**src/rtl/multicycle_ctrl.sv**
```systemverilog
`default_nettype none
// ============================================================================
// Module   : multicycle_ctrl
// Purpose  : Main control FSM for a multicycle CPU datapath. It sequences
//            fetch / decode / execute / memory / write-back, and supports
//            wait-stated memory plus overflow and invalid-opcode exceptions.
//            Outputs are Moore, except that the branch PC write follows zero.
// Revision : 1.0  initial release
// ============================================================================
module multicycle_ctrl #(
  parameter int MEM_WAIT = 0            // extra wait cycles per memory access (0..15)
) (
  input  logic       clk,
  input  logic       reset_n,
  input  logic [5:0] opcode,
  input  logic       zero,
  input  logic       overflow,
  output logic       ALUSrcA,
  output logic [1:0] ALUSrcB,
  output logic [1:0] ALUOp,
  output logic [1:0] PCSource,
  output logic       pc_write,
  output logic       IorD,
  output logic       MemRead,
  output logic       MemWrite,
  output logic       IRWrite,
  output logic       RegWrite,
  output logic       RegDst,
  output logic       MemtoReg,
  output logic       EPCWrite,
  output logic       cause,
  output logic [3:0] state_out
);

  // State encodings are visible on state_out, so they are fixed values.
  localparam logic [3:0] S_RESET     = 4'd0;
  localparam logic [3:0] S_FETCH     = 4'd1;
  localparam logic [3:0] S_DECODE    = 4'd2;
  localparam logic [3:0] S_MEM_ADDR  = 4'd3;
  localparam logic [3:0] S_MEM_READ  = 4'd4;
  localparam logic [3:0] S_MEM_WB    = 4'd5;
  localparam logic [3:0] S_MEM_WRITE = 4'd6;
  localparam logic [3:0] S_EXEC_R    = 4'd7;
  localparam logic [3:0] S_R_WB      = 4'd8;
  localparam logic [3:0] S_EXEC_I    = 4'd9;
  localparam logic [3:0] S_I_WB      = 4'd10;
  localparam logic [3:0] S_BRANCH    = 4'd11;
  localparam logic [3:0] S_JUMP      = 4'd12;
  localparam logic [3:0] S_EXCEPT    = 4'd13;

  localparam logic [5:0] OP_RTYPE = 6'h00;
  localparam logic [5:0] OP_J     = 6'h02;
  localparam logic [5:0] OP_BEQ   = 6'h04;
  localparam logic [5:0] OP_BNE   = 6'h05;
  localparam logic [5:0] OP_ADDI  = 6'h08;
  localparam logic [5:0] OP_LW    = 6'h23;
  localparam logic [5:0] OP_SW    = 6'h2B;

  localparam logic [3:0] WAIT_LAST = 4'(MEM_WAIT);

  logic [3:0] state_q, state_d;
  logic [3:0] cnt_q, cnt_d;
  logic       cause_q, cause_d;
  logic       mem_done;

  // A memory state has run its MEM_WAIT + 1 cycles when the counter hits the limit.
  assign mem_done = (cnt_q == WAIT_LAST);

  // Next-state, wait-counter and cause logic. The counter is zero whenever a
  // memory state is entered because every non-holding path loads zero.
  always_comb begin
    state_d = state_q;
    cnt_d   = 4'd0;
    cause_d = cause_q;
    case (state_q)
      S_RESET: state_d = S_FETCH;
      S_FETCH: begin
        if (mem_done) state_d = S_DECODE;
        else          cnt_d   = cnt_q + 4'd1;
      end
      S_DECODE: begin
        case (opcode)
          OP_RTYPE:      state_d = S_EXEC_R;
          OP_LW, OP_SW:  state_d = S_MEM_ADDR;
          OP_BEQ, OP_BNE: state_d = S_BRANCH;
          OP_J:          state_d = S_JUMP;
          OP_ADDI:       state_d = S_EXEC_I;
          default: begin
            state_d = S_EXCEPT;
            cause_d = 1'b1;
          end
        endcase
      end
      S_MEM_ADDR: state_d = (opcode == OP_LW) ? S_MEM_READ : S_MEM_WRITE;
      S_MEM_READ: begin
        if (mem_done) state_d = S_MEM_WB;
        else          cnt_d   = cnt_q + 4'd1;
      end
      S_MEM_WB: state_d = S_FETCH;
      S_MEM_WRITE: begin
        if (mem_done) state_d = S_FETCH;
        else          cnt_d   = cnt_q + 4'd1;
      end
      S_EXEC_R, S_EXEC_I: begin
        if (overflow) begin
          state_d = S_EXCEPT;
          cause_d = 1'b0;
        end else begin
          state_d = (state_q == S_EXEC_R) ? S_R_WB : S_I_WB;
        end
      end
      S_R_WB, S_I_WB, S_BRANCH, S_JUMP, S_EXCEPT: state_d = S_FETCH;
      default: state_d = S_RESET;
    endcase
  end

  // State registers; asynchronous reset drops all enables immediately.
  always_ff @(posedge clk or negedge reset_n) begin
    if (!reset_n) begin
      state_q <= S_RESET;
      cnt_q   <= 4'd0;
      cause_q <= 1'b0;
    end else begin
      state_q <= state_d;
      cnt_q   <= cnt_d;
      cause_q <= cause_d;
    end
  end

  // Datapath controls decoded from the current state; pc_write in BRANCH also follows zero.
  always_comb begin
    ALUSrcA  = 1'b0;
    ALUSrcB  = 2'b00;
    ALUOp    = 2'b00;
    PCSource = 2'b00;
    pc_write = 1'b0;
    IorD     = 1'b0;
    MemRead  = 1'b0;
    MemWrite = 1'b0;
    IRWrite  = 1'b0;
    RegWrite = 1'b0;
    RegDst   = 1'b0;
    MemtoReg = 1'b0;
    EPCWrite = 1'b0;
    case (state_q)
      S_FETCH: begin
        MemRead = 1'b1;
        if (mem_done) begin
          IRWrite  = 1'b1;
          ALUSrcB  = 2'b01;
          pc_write = 1'b1;
        end
      end
      S_DECODE:   ALUSrcB = 2'b11;
      S_MEM_ADDR: begin
        ALUSrcA = 1'b1;
        ALUSrcB = 2'b10;
      end
      S_MEM_READ: begin
        IorD    = 1'b1;
        MemRead = 1'b1;
      end
      S_MEM_WB: begin
        MemtoReg = 1'b1;
        RegWrite = 1'b1;
      end
      S_MEM_WRITE: begin
        IorD     = 1'b1;
        MemWrite = 1'b1;
      end
      S_EXEC_R: begin
        ALUSrcA = 1'b1;
        ALUOp   = 2'b10;
      end
      S_R_WB: begin
        RegDst   = 1'b1;
        RegWrite = 1'b1;
      end
      S_EXEC_I: begin
        ALUSrcA = 1'b1;
        ALUSrcB = 2'b10;
      end
      S_I_WB: RegWrite = 1'b1;
      S_BRANCH: begin
        ALUSrcA  = 1'b1;
        ALUOp    = 2'b01;
        PCSource = 2'b01;
        pc_write = (opcode == OP_BEQ) ? zero : ~zero;
      end
      S_JUMP: begin
        PCSource = 2'b10;
        pc_write = 1'b1;
      end
      S_EXCEPT: begin
        // ALU computes PC - 4, the address of the faulting instruction.
        ALUSrcB  = 2'b01;
        ALUOp    = 2'b01;
        EPCWrite = 1'b1;
        PCSource = 2'b11;
        pc_write = 1'b1;
      end
      default: ;
    endcase
  end

  assign cause     = cause_q;
  assign state_out = state_q;

endmodule
`default_nettype wire
```
**config.mk**
```make
export PLATFORM = ihp-sg13g2
export DESIGN_NAME = multicycle_ctrl
export DESIGN_NICKNAME = d
export VERILOG_FILES = /design/src/rtl/multicycle_ctrl.sv
export SDC_FILE = /design/constraint.sdc
export NUM_CORES = 1
export LEC_CHECK = 0
export BUFFER_PORTS_ARGS = -buffer_cell sg13g2_buf_2
export CELL_PAD_IN_SITES_DETAIL_PLACEMENT = 1
export CELL_PAD_IN_SITES_GLOBAL_PLACEMENT = 1
export CORE_MARGIN = 30
export CORE_UTILIZATION = 35
export DETAILED_ROUTE_END_ITERATION = 10
export PLACE_DENSITY = 0.78
export RECOVER_POWER = 100
export SYNTH_ARGS = -nofsm -noshare
export SYNTH_HDL_FRONTEND = slang
export SYNTH_SLANG_ARGS = --single-unit
```
**constraint.sdc**
```tcl
create_clock -name clk -period 2.8 [get_ports clk]
set_clock_uncertainty 0.2 [all_clocks]
set_input_delay 0.28 -clock clk [delete_from_list [all_inputs] [get_ports clk]]
set_output_delay 0.28 -clock clk [all_outputs]
set_load 0.01 [all_outputs]
```
; After elaboration in Yosys (flattened, before gate mapping)
; Cells that the tools add are included.
; W data, S select, Z words.
[op_classes]
add_sub_neg = 1
n_eq_ne = 24
muxes = 29
n_bitwise = 1
n_reduce_logical = 19
[op_table]
columns = op, n
row1 = $pmux W4 S7, 1
row2 = $eq A4 B4 Y1 const B, 6
row3 = $mux W4, 5
row4 = $pmux W4 S5, 1
row5 = $eq A4 B3 Y1 const B, 4
row6 = $reduce_or A2 Y1, 8
row7 = $mux W1, 14
row8 = $reduce_or A7 Y1, 2
row9 = $eq A6 B3 Y1 const B, 2
row10 = $eq A6 B6 Y1 const B, 2
row11 = $ne A2 B2 Y1 const B, 5
row12 = $eq A4 B2 Y1 const B, 2
row13 = $logic_not A4 Y1, 2
row14 = $pmux W2 S4, 1
row15 = $eq A6 B2 Y1 const B, 1
row16 = $eq A6 B4 Y1 const B, 1
row17 = $logic_not A6 Y1, 1
row18 = $pmux W2 S3, 1
row19 = $reduce_and A3 Y1, 2
row20 = $reduce_or A3 Y1, 2
row21 = $add A4 B1 Y4 const B, 1
row22 = $eq A4 B1 Y1 const B, 1
row23 = $mux W2, 2
row24 = $pmux W2 S2, 1
row25 = other kinds (6), 6
[word_totals]
ff_bits = 9
inputBits = 10
output_inout_bits = 21
word_cells = 77

; Depth between registers and ports, before layout
[depth]
depth_word = 4
depth_mapped = 6
depth_no_buf = 5

; Worst setup path before layout
; OpenSTA, ideal clock, no wires.
[synth_timing]
path_type = input port to output port
from = input port opcode[3]
to = output port pc_write
arrival_time_ns = 0.848
path_slack_ns = 1.472
path_stages = 5
path_cell_list = or2_1 nor4_2 xnor2_1 nand4_1 nand3b_1
[synth_between]
elab_chain_cells = 3
[synth_lines]
columns = element, line
row1 = from (decl), 15  ; input logic [5:0] opcode,
row2 = $eq A6 B3 Y1, 188  ; pc_write = (opcode == OP_BEQ) ? zero : ~zero;
row3 = $mux W1, 188
row4 = $pmux W1 S3, 145  ; case (state_q)
row5 = to (decl), 22  ; output logic pc_write,
; Every way passes these cells.

; Worst setup path after layout
[layout_timing]
from = register state_q[0], in the netlist state_out[0]
to = output port ALUSrcB[0]
[layout_between]
elab_chain_cells = 3
[layout_lines]
columns = element, line
row1 = from (decl), 61  ; logic [3:0] state_q, state_d;
row2 = from (signal assigned), 124  ; state_q <= state_d;
row3 = $eq A4 B4 Y1 or $eq A4 B2 Y1 (tied branches), 145
row4 = $reduce_or A2 Y1 (no line), --
row5 = $pmux W2 S4 *, 145
row6 = to (decl), 19  ; output logic [1:0] ALUSrcB,
; Mark *: on every way between the ends. The rest lies on a longest branch, timed or not.

==> key figures <==
Run status
  – Status: complete, no violations

STA
  – Setup TNS: 0 ns
  – Final hold violation count: 0
  – Setup-failing EPs final: 0
  – Final worst-path cycle share: 59.3%
  – Fin. max-slew vios: 0
  – Unrepaired setup endpoints after global routing: false
  – Slew headroom: 89.2%
  – PnR worst setup slack: 1.14 ns
  – Pins over their fanout limit: 0
  – Worst-Margin Slew: 0.272 ns
  – Min Tclk post-route: 1.66 ns
  – Max frequency: 602 MHz

Cells and area
  – Final Cell Area: 1710 µm²
  – Commonest non-fill, non-tap cells in the layout: buf_1, nor2_1, buf_2, dfrbpq_1, o21ai_1
  – Antenna diode count: 0
  – Nets: 154
  – Share of cells above drive strength 1: 14.0%
  – Most common cell after layout, fill and taps aside: buf_1
  – Area growth syn-to-layout: 13.6%

Synthesis
  – Mean Syn Cell Area: 14.0 µm²
  – Sequential area share after synthesis: 29.2%
  – FF+latch count, synth: 9
  – Largest cells by area after synthesis: dfrbpq_1, nor2_1, nor4_2, nand3b_1, o21ai_1
  – Biggest area consumer among synthesized cells: dfrbpq_1
  – Syn Std Cell Area: 1510 µm²
  – Post-synth net total: 118
  – Synth unique cells: 33
  – Share of Yosys cell area claimed by the top area cell type: 29.2%
  – Syn Inst Count: 108
  – Ys Warns: 1
  – Commonest register cell after synthesis: dfrbpq_1

Worst setup path
  – Most common cell on crit path: buf_1
  – Slowest cell on crit path: dfrbpq_1
  – CP bufs+invs: 2
  – Worst path depth: 6
  – Critical Path Max Stage Delay: 0.27 ns
  – Worst reg-to-reg path cell count: 7
  – Startpoint Class: register
  – CP Cell Sequence: buf_1 > nand2b_1 > nor3_1 > nand2_1 > nand3b_1 > buf_1
  – Critical path type: register to output pin
  – Worst Setup End Kind: output pin
  – Crit path DAT: 1.18 ns
  – CP delay by family, top: simple AND/OR/NAND/NOR gates
  – Worst EP required: 2.32 ns
  – CP Max Fanout: 8

Global route
  – Initial antenna violation count: 0
  – GRT Total Usage: 3.21%
  – Number of global-route vias before repair: 865
  – GRT overflow: 0
  – Wire length of the first global-routing pass: 5730 µm
  – Largest net degree at the start of global routing: 9

Clock network
  – Clock latency on the worst-skew pair: 0.15 ns
  – Clock sink count: 9
  – Post-CTS sizing: 0
  – Total CTS buffers: 3
  – H-Tree Depth: 1
  – Root buffer cell: buf_2
  – Postcts setup bufs: 0
  – Max clock buf depth: 2
  – CTS tree: done
  – Clk slew on worst S/H paths: 0.05 ns
  – Hold Buf Count CTS: 0

Floorplanning
  – Cell row count: 17
  – Initial core utilization: 36.0%
  – IO Count: 31
  – Total die area: 15800 µm²
  – CORE AREA: 4190 µm²
  – Die width: 126 µm
  – Die Y: 126 µm
  – # Taps: 0

Pwr
  – Pwr/cell area: 382 nW/µm²
  – Leakage: 144 nW
  – Comb power frac: 55.7%
  – P_sw: 261 µW
  – Internal: 395 µW
  – Clock power share: 7.2%
  – Sw frac: 39.8%
  – Worst IR Drop VDD: 0.00163 V
  – Reg power frac: 37.1%

Drt
  – DRT Wirelength: 3750 µm
  – Vias per cell: 5.78
  – Detail Route Antenna Nets: 0
  – Drt initial violations: 33
  – Remaining DRCs: 0
  – Vias post-DR: 826
  – Drt first pass iters: 4
  – Detailed-route wire length per cell: 26.2 µm

Placement
  – RePlAce Congestion: 0.528
  – Placement Cell Area: 1750 µm²
  – Placement Setup Slack: 1.25 ns
  – PortBufs: 30
  – Placed wire-length estimate: 3300 µm

Job
  – Max cap viols: 0

Worst hold path
  – Worst hold path class: register to register
  – Worst hold stages: 1
[path summary, 6_finish.rpt]
check	to	slack [ns]	from
worst max-delay path	ALUSrcB[0]	1.14	state_out[0]
worst max register to register	state_out[2]	1.34	state_out[3]
min in group asynchronous	state_out[2]	0.19	reset_n
worst min-delay path	cause	0.12	cause
worst min register to register	cause	0.12	cause
max in group asynchronous	cnt_q[3]	2.01	reset_n
[per-layer routing]
metal / vias up / wire length, µm / track usage [%]
Metal2: 364 / 2220 / 8.82
Metal5: - / 0 / 0
Metal3: 14 / 1500 / 4.52
Metal4: 0 / 32 / 0
Metal1: 448 / - / -
[cells by family after synthesis]
kind of cell	after synthesis	share of synthesized area (%)
AND/OR/NAND/NOR	61	42.3
AO/OA/AOI/OAI	20	13.8
buffers and inverters	11	7.69
flip-flops	9	29.2
XOR/XNOR	6	5.77
multiplexers	1	1.20
[flip-flops by register name (all words and copies together), names as in the netlist]
| name | count |
|---|---|
| cnt_q | 4 |
| state_out | 4 |
| cause | 1 |
[synth_stat cells (2+ instances only)]
cell type	n
nand3_1	2
or2_1	4
buf_8	2
nor2_1	14
o21ai_1	7
nand2_1	4
and2_1	4
nor2b_1	4
inv_1	4
xor2_1	3
and3_1	2
nor2b_2	4
a221oi_1	2
a22oi_1	3
a21o_1	3
dfrbpq_1	9
nand2b_1	6
a21oi_1	5
xnor2_1	3
nor4_2	4
nand3b_1	5
buf_1	2
buf_2	2
[stage by stage]
stage	cells	utilization (%)	power, mW	hold WS (ns)
finish	143	40.9	0.656	0.116
global route	143	40.9	0.709	0.134
CTS	143	42.4	0.700	0.123
detailed placement	139	41.6	0.652	0.108
global placement	139	41.6	0.645	0.108
floorplan	108	-	0.524	0.0918
[power by group through the flow]
stage,sequential [mW],clock [mW],combinational [mW]
finish,0.243,0.0472,0.366
global route,0.248,0.0523,0.409
detailed placement,0.247,0,0.405
CTS,0.245,0.0485,0.407
floorplan,0.241,0,0.283
global placement,0.247,0,0.398
[worst register-to-register path, delay by kind of cell, from the launching register on]
kind                   cells  stage delay (ns)
buffers and inverters      2             0.29
and+or+nand+nor            4             0.51
AOI/OAI and AO/OA          1             0.09
DFF                        1             0.23
[final cells by class]
| cell class | instances | area, µm² |
|---|---|---|
| Fill cell | 334 | 2480 |
| Multi-Input combinational cell | 88 | 927 |
| Sequential cell | 9 | 441 |
| Timing Repair Buffer | 38 | 292 |
| Clock buffer | 3 | 27.2 |
| Inverter | 4 | 21.8 |
| Clock inverter | 1 | 5.44 |
(Power assumes the default switching activity.)
